**config.mk**
```make
export PLATFORM = asap7
export DESIGN_NAME = tdm_spike_encoder
export DESIGN_NICKNAME = d
export VERILOG_FILES = /design/src/rtl/tdm_spike_encoder.sv
export SDC_FILE = /design/constraint.sdc
export NUM_CORES = 2
export LEC_CHECK = 0
export BUFFER_PORTS_ARGS = -buffer_cell BUFx2_ASAP7_75t_R
export CAP_MARGIN = 40
export CORE_ASPECT_RATIO = 0.7
export CORE_UTILIZATION = 40
export CORNER = TC
export DETAILED_ROUTE_END_ITERATION = 8
export PLACE_DENSITY = 0.56
export SETUP_SLACK_MARGIN = 15.0
export SLEW_MARGIN = 20
export SYNTH_ARGS = -nofsm -noshare
export SYNTH_HDL_FRONTEND = slang
export SYNTH_SLANG_ARGS = --single-unit
```
**constraint.sdc**
```tcl
# times in ps, capacitances in fF
create_clock -name clk -period 470 [get_ports clk]
set_input_delay 23.5 -clock clk [delete_from_list [all_inputs] [get_ports clk]]
set_output_delay 23.5 -clock clk [all_outputs]
set_load 2 [all_outputs]
```
**src/rtl/tdm_spike_encoder.sv**
```systemverilog
// -----------------------------------------------------------------------------
// tdm_spike_encoder
//
// Watches the per-slot writeback stream of the TDM neuron core and turns
// upward threshold crossings into timestamped spike events. Each neuron keeps
// one "above threshold" bit. A spike fires only on the slot where that bit goes
// from 0 to 1. Events are queued in a small circular FIFO and leave on a
// valid/ready stream.
//
// Ports
//   clk         clock
//   rst         synchronous reset, active low
//   enable      event generation enable (state bits track regardless)
//   threshold   signed Q4.12 spike threshold
//   wb_valid    writeback slot valid
//   wb_id       neuron id of the slot
//   wb_v        signed Q4.12 updated membrane value
//   ev_valid    event available at the FIFO head
//   ev_ready    consumer accepts the head event
//   ev_data     {timestamp, neuron id}, id in the LSBs
//   fifo_level  current FIFO occupancy
//   overflow    sticky, set when an event was dropped on a full FIFO
//   drop_count  saturating count of dropped events
//   clear_ovf   clears overflow and drop_count
// -----------------------------------------------------------------------------
module tdm_spike_encoder #(
  parameter int NEURON_COUNT = 500,
  parameter int DATA_WIDTH   = 16,
  parameter int TS_WIDTH     = 16,
  parameter int FIFO_DEPTH   = 16,
  parameter int ID_W         = (NEURON_COUNT > 1) ? $clog2(NEURON_COUNT) : 1
) (
  input  logic                          clk,
  input  logic                          rst,
  input  logic                          enable,
  input  logic [DATA_WIDTH-1:0]         threshold,
  input  logic                          wb_valid,
  input  logic [ID_W-1:0]               wb_id,
  input  logic [DATA_WIDTH-1:0]         wb_v,
  output logic                          ev_valid,
  input  logic                          ev_ready,
  output logic [TS_WIDTH+ID_W-1:0]      ev_data,
  output logic [$clog2(FIFO_DEPTH):0]   fifo_level,
  output logic                          overflow,
  output logic [15:0]                   drop_count,
  input  logic                          clear_ovf
);

  localparam int PTR_W = $clog2(FIFO_DEPTH);
  localparam int LVL_W = PTR_W + 1;
  localparam int EV_W  = TS_WIDTH + ID_W;

  // Id range check is done one bit wider so NEURON_COUNT itself is representable.
  localparam logic [ID_W:0]      ID_LIMIT = (ID_W + 1)'(NEURON_COUNT);
  localparam logic [ID_W-1:0]    LAST_ID  = ID_W'(NEURON_COUNT - 1);
  localparam logic [LVL_W-1:0]   FULL_LVL = LVL_W'(FIFO_DEPTH);

  // ---------------------------------------------------------------------------
  // Crossing detection
  // ---------------------------------------------------------------------------
  logic [NEURON_COUNT-1:0] above_q, above_d;
  logic                    slot_taken;
  logic                    above;
  logic                    was_above;
  logic                    spike;

  assign slot_taken = wb_valid && ({1'b0, wb_id} < ID_LIMIT);
  assign above      = $signed(wb_v) >= $signed(threshold);
  assign was_above  = above_q[wb_id];
  assign spike      = slot_taken && above && !was_above && enable;

  // The state bit follows the comparison on every taken slot, even when
  // disabled, so raising enable never fires on a neuron already above.
  always_comb begin
    above_d = above_q;
    if (slot_taken) begin
      above_d[wb_id] = above;
    end
  end

  // ---------------------------------------------------------------------------
  // Frame counter: advances after the last neuron of the frame; the event for
  // that slot still carries the pre-increment frame number.
  // ---------------------------------------------------------------------------
  logic [TS_WIDTH-1:0] frame_q, frame_d;

  always_comb begin
    frame_d = frame_q;
    if (slot_taken && (wb_id == LAST_ID)) begin
      frame_d = frame_q + 1'b1;
    end
  end

  // ---------------------------------------------------------------------------
  // Event FIFO
  // ---------------------------------------------------------------------------
  logic [EV_W-1:0]  mem_q [FIFO_DEPTH];
  logic [PTR_W-1:0] wr_ptr_q, wr_ptr_d;
  logic [PTR_W-1:0] rd_ptr_q, rd_ptr_d;
  logic [LVL_W-1:0] level_q,  level_d;
  logic             fifo_empty;
  logic             fifo_full;
  logic             pop;
  logic             push;
  logic             drop;
  logic [EV_W-1:0]  ev_word;

  assign fifo_empty = (level_q == '0);
  assign fifo_full  = (level_q == FULL_LVL);
  assign pop        = !fifo_empty && ev_ready;
  // A full FIFO still accepts the new event when the head leaves this cycle.
  assign push       = spike && (!fifo_full || pop);
  assign drop       = spike && fifo_full && !pop;
  assign ev_word    = {frame_q, wb_id};

  always_comb begin
    wr_ptr_d = wr_ptr_q;
    rd_ptr_d = rd_ptr_q;
    level_d  = level_q;
    if (push) begin
      wr_ptr_d = wr_ptr_q + 1'b1;
    end
    if (pop) begin
      rd_ptr_d = rd_ptr_q + 1'b1;
    end
    case ({push, pop})
      2'b10:   level_d = level_q + 1'b1;
      2'b01:   level_d = level_q - 1'b1;
      default: level_d = level_q;
    endcase
  end

  // ---------------------------------------------------------------------------
  // Overflow tracking: a drop in the same cycle as clear_ovf wins.
  // ---------------------------------------------------------------------------
  logic        ovf_q, ovf_d;
  logic [15:0] drop_cnt_q, drop_cnt_d;

  always_comb begin
    ovf_d      = ovf_q;
    drop_cnt_d = drop_cnt_q;
    if (clear_ovf) begin
      ovf_d      = 1'b0;
      drop_cnt_d = '0;
    end
    if (drop) begin
      ovf_d = 1'b1;
      if (drop_cnt_d != 16'hFFFF) begin
        drop_cnt_d = drop_cnt_d + 16'd1;
      end
    end
  end

  // ---------------------------------------------------------------------------
  // State registers
  // ---------------------------------------------------------------------------
  always_ff @(posedge clk) begin
    if (!rst) begin
      above_q    <= '0;
      frame_q    <= '0;
      wr_ptr_q   <= '0;
      rd_ptr_q   <= '0;
      level_q    <= '0;
      ovf_q      <= 1'b0;
      drop_cnt_q <= '0;
    end else begin
      above_q    <= above_d;
      frame_q    <= frame_d;
      wr_ptr_q   <= wr_ptr_d;
      rd_ptr_q   <= rd_ptr_d;
      level_q    <= level_d;
      ovf_q      <= ovf_d;
      drop_cnt_q <= drop_cnt_d;
    end
  end

  // Storage needs no reset; occupancy and pointers define what is valid.
  always_ff @(posedge clk) begin
    if (push) begin
      mem_q[wr_ptr_q] <= ev_word;
    end
  end

  // ---------------------------------------------------------------------------
  // Outputs. ev_data is forced to zero while empty so stale entries never show.
  // ---------------------------------------------------------------------------
  assign ev_valid   = !fifo_empty;
  assign ev_data    = fifo_empty ? '0 : mem_q[rd_ptr_q];
  assign fifo_level = level_q;
  assign overflow   = ovf_q;
  assign drop_count = drop_cnt_q;

endmodule

```
==> impl_metrics.ini <==
[timing]
timing.clock.skew_ps = 15.2
final.min_clock_period_ps = 511
finalHoldViolCount = 0
slew_at_the_pin_closest_to_its_max_slew_limit_ps = 276
timing.fmax_mhz = 1960
setup-tns-final_ps = -9993
max_slew_margin = 0.137
layout_worst_path_cycle_share = 1.09
rsz0062_at_grt = yes
setup-violations-final = 426
finalWorstSetupSlack_ps = -41.4
report.final.slew_viol_count = 0

[power_and_ir_drop]
p_clk_frac = 0.367
pwr-share-seq = 0.417
net-switching-power_mw = 1.65
cellLeakagePower_nw = 851
peakVddDrop_mv = 4.11
p_int_mw = 4.64
power.density_cell_area_nw_per_um2 = 8020
comb_power_share = 0.216
p_sw_frac = 0.262

[critical_path]
timing.critical_path.cells = NAND2x1 -> OA211x2 -> OA33x2 -> AND4x1 -> OR4x1 -> OR3x1 -> OR4x1 -> BUFx6f -> OR5x2 -> BUFx6f -> BUFx6f -> AND2x2 -> AOI21x1
slowest_delay_ps = 70
timing.setup.critical_path_class = reg -> reg
cp_startpoint_kind = flop
crit_slowest_cell = OR5x2_ASAP7_75t_R
critical_path_peak_fanout = 12
cell_type_with_the_highest_occurrence_count_on_the_critical_path = BUFx6f_ASAP7_75t_R
timing.critical_path.arrival_ps = 587
endpoint_kind = flop
cp.required_ps = 546

[layout]
layout-area-overhead-vs-synth_pct = 11.1
final-seq-area_um2 = 277
multiInputGateArea_um2 = 363
antenna_cells_inserted = 0
final_util = 0.449
final_nets = 5771
filler_cell_count = 8503
final_area_um2 = 784
post_route_cells_drive_above_1_share = 0.406
post_layout_nonfiller_instances = 6154

[clocking]
worst_skew_pair.late_latency_ps = 100
cts-buffers-inserted = 51
cts.reportedPaths.clkPinSlew_ps = 18
cts-htree-levels = 2
cts-root-buf = BUFx16f_ASAP7_75t_R
cts_tree = built
max-clock-path-buffers = 3
clock_sinks = 950

[routing]
initialDrtViolationCount = 1494
detail-route-antenna-nets = 0
remaining_drc_errors = 0
detail_route.wirelength.m2_um = 8940
routed_via_density = 8.69
dr_total_vias = 53500
routed_wirelength_um = 19400
m3RoutedLength_um = 7990
routed-wl-m4_um = 2240
wl_per_cell_um = 3.15
drt_pass1_iterations = 6

[yosys]
synth_top_area_share = 0.393
yosys_register_bits = 950
synth_fp_nets = 5560
synthArstFlopShare = 0
yosys_warnings = 1
synthDistinctLibCells = 48
synth.yosys.seq_area_share = 0.393
synthesis.area_per_instance_um2 = 0.128
postSynth.topFlopCell = DFFHQNx1_ASAP7_75t_R
synth_area_leaders = DFFHQNx1_ASAP7_75t_R, OA211x2_ASAP7_75t_R, NAND2x1_ASAP7_75t_R
netlist.top_cell.by_area = DFFHQNx1_ASAP7_75t_R
post_synth_instance_area_um2 = 706
post_synth_inst_count = 5512

[global_route]
grt_max_degree = 132
grt-ovfl-total = 0
wire_length_of_the_first_global_routing_pass_um = 27600
overall_track_demand_over_capacity_in_global_routing = 0.115
via_count_of_the_first_global_routing_pass = 43600

[die]
die_w_um = 52.2
initial_utilization = 0.404
placeableCoreArea_um2 = 1750
core.rowCount = 129
ioPinCount = 95
fp.dieH_um = 37.1
design.die.area_um2 = 1940

[placement]
dp.cells = 6007
io_buffers = 94
hpwl_um = 12400
place.gp.congestion = 0.584
preCtsSetupSlack_ps = -83.9
place_area_um2 = 744

[outcome]
violations_in_the_final_reports = negative setup slack
run_status = finished with violations

[job]
drv.max_cap_violation_count = 0

[worst_hold_path]
min_path_type = in -> reg
==> cell usage in the layout, fill, tap and decap left out, types with 3 or more instances in the layout <==
cell type,n
AND2x2_ASAP7_75t_R,86
AND2x4_ASAP7_75t_R,64
AND3x1_ASAP7_75t_R,109
AND4x1_ASAP7_75t_R,24
AND4x2_ASAP7_75t_R,3
AO21x1_ASAP7_75t_R,117
AO22x1_ASAP7_75t_R,6
AO33x2_ASAP7_75t_R,8
AOI21x1_ASAP7_75t_R,126
AOI221x1_ASAP7_75t_R,4
BUFx10_ASAP7_75t_R,18
BUFx12f_ASAP7_75t_R,16
BUFx16f_ASAP7_75t_R,5
BUFx2_ASAP7_75t_R,112
BUFx24_ASAP7_75t_R,57
BUFx3_ASAP7_75t_R,467
BUFx4f_ASAP7_75t_R,22
BUFx6f_ASAP7_75t_R,143
DFFHQNx1_ASAP7_75t_R,947
INVx1_ASAP7_75t_R,561
INVx3_ASAP7_75t_R,8
NAND2x1_ASAP7_75t_R,702
NAND2x2_ASAP7_75t_R,29
NOR2x1_ASAP7_75t_R,91
NOR2x2_ASAP7_75t_R,12
NOR3x1_ASAP7_75t_R,6
NOR3x2_ASAP7_75t_R,9
OA211x2_ASAP7_75t_R,915
OA21x2_ASAP7_75t_R,233
OA33x2_ASAP7_75t_R,47
OAI21x1_ASAP7_75t_R,519
OAI22x1_ASAP7_75t_R,3
OR2x2_ASAP7_75t_R,50
OR3x1_ASAP7_75t_R,170
OR4x1_ASAP7_75t_R,18
OR5x1_ASAP7_75t_R,14
OR5x2_ASAP7_75t_R,4
XNOR2x2_ASAP7_75t_R,4
XOR2x2_ASAP7_75t_R,9
==> flip-flops by register name (all words and copies together) (netlist names), named ones only <==
register    count
fifo_level      5
rd_ptr_q        4
overflow        1
drop_count     16
mem_q         400
above_q       500
frame_q        16
wr_ptr_q        4
==> cell type report <==
class	instances	area share
flip-flops and latches	950	0.353
well taps	389	0.0145
clock inverters	5	0.000465
multi-input cells	3402	0.463
inverters	565	0.0317
repair buffers	753	0.0985
clock buffers	90	0.0384
==> cells by family (layout without fill, tap and decap cells) <==
logic type	count (synthesis)	after routing	share of synthesized area
buffers and inverters	1161	1413	0.102
XOR/XNOR	13	13	0.00295
AND/OR/NAND/NOR	1394	1395	0.178
flip-flops	950	950	0.393
AO/OA/AOI/OAI	1991	1991	0.324
adder cells (fa/ha/maj)	3	3	0.000661
==> path summary, 6_finish.rpt <==
kind | start | slack, ps | cells after the start | endpoint
max | above_q[415] | -41 | 13 | mem_q[13][21]
min | wb_id[8] | 15 | 4 | mem_q[5][8]
max reg2reg | above_q[415] | -41 | 13 | mem_q[13][21]
min reg2reg | mem_q[8][2] | 53 | 1 | mem_q[8][2]
==> per-layer routing <==
layer	part of all wire	track usage	vias up
M1	-	-	19400
M2	0.46	0.332	30400
M3	0.41	0.195	3457
M4	0.12	0.0274	196
M5	0.012	0.0115	0
M6	0	0	0
M7	0	0	-
==> cells in the mapped netlist (2+ instances only) <==
cell	count
OR3x1_ASAP7_75t_R	170
OAI22x1_ASAP7_75t_R	3
NOR3x1_ASAP7_75t_R	13
AND4x1_ASAP7_75t_R	27
AO222x2_ASAP7_75t_R	2
NOR2x2_ASAP7_75t_R	2
BUFx2_ASAP7_75t_R	498
XOR2x2_ASAP7_75t_R	9
OA31x2_ASAP7_75t_R	2
OA21x2_ASAP7_75t_R	233
AO22x1_ASAP7_75t_R	6
BUFx4f_ASAP7_75t_R	12
AND3x1_ASAP7_75t_R	109
OR5x1_ASAP7_75t_R	18
AO31x2_ASAP7_75t_R	2
NOR3x2_ASAP7_75t_R	2
XNOR2x2_ASAP7_75t_R	4
AOI221x1_ASAP7_75t_R	4
MAJx2_ASAP7_75t_R	2
BUFx6f_ASAP7_75t_R	15
OAI21x1_ASAP7_75t_R	519
OA221x2_ASAP7_75t_R	2
BUFx12f_ASAP7_75t_R	7
OA211x2_ASAP7_75t_R	915
AO21x1_ASAP7_75t_R	117
NOR2x1_ASAP7_75t_R	101
OR4x1_ASAP7_75t_R	18
BUFx3_ASAP7_75t_R	64
OR2x2_ASAP7_75t_R	50
DFFHQNx1_ASAP7_75t_R	950
AOI21x1_ASAP7_75t_R	126
INVx1_ASAP7_75t_R	564
AO33x2_ASAP7_75t_R	8
AND2x4_ASAP7_75t_R	11
AND2x2_ASAP7_75t_R	139
NAND2x1_ASAP7_75t_R	730
OA33x2_ASAP7_75t_R	47
==> power by group through the flow <==
stage                     registers, mW  logic (mW)  clock network [mW]
after floorplan                    2.69        1.05                   0
after global placement             2.71        1.34                   0
after detailed placement           2.71        1.34                   0
after CTS                          2.63        1.35                2.32
after global routing               2.62        1.41                2.38
final                              2.62        1.36                2.31
==> critical path, delay by kind of cell (launching register included) <==
family / cells / cell delay, ps
AND/OR/NAND/NOR: 7 / 260
AO/OA/AOI/OAI: 3 / 90
buffers and inverters: 3 / 75
flip-flops: 1 / 57
==> repair_timing <==
| action | CTS | global route |
|---|---|---|
| cloned | 11 | 10 |
| endpoints found under the setup margin | 438 | 441 |
| hold buffers | 13 | 0 |
| setup buffers | 5 | 13 |
| gates resized for setup | 66 | 44 |
| pin swaps | 12 | 6 |
| hold endpoints to repair | 83 | 0 |
==> metrics by stage <==
step	total power [mW]	hold WS (ps)
2_1_floorplan	3.75	48.6
3_3_place_gp	4.05	53.3
3_5_place_dp	4.05	53.7
4_1_cts	6.30	1.39
5_1_grt	6.42	8.54
6_report	6.29	15.4
Power figures use the tool's default switching activity.
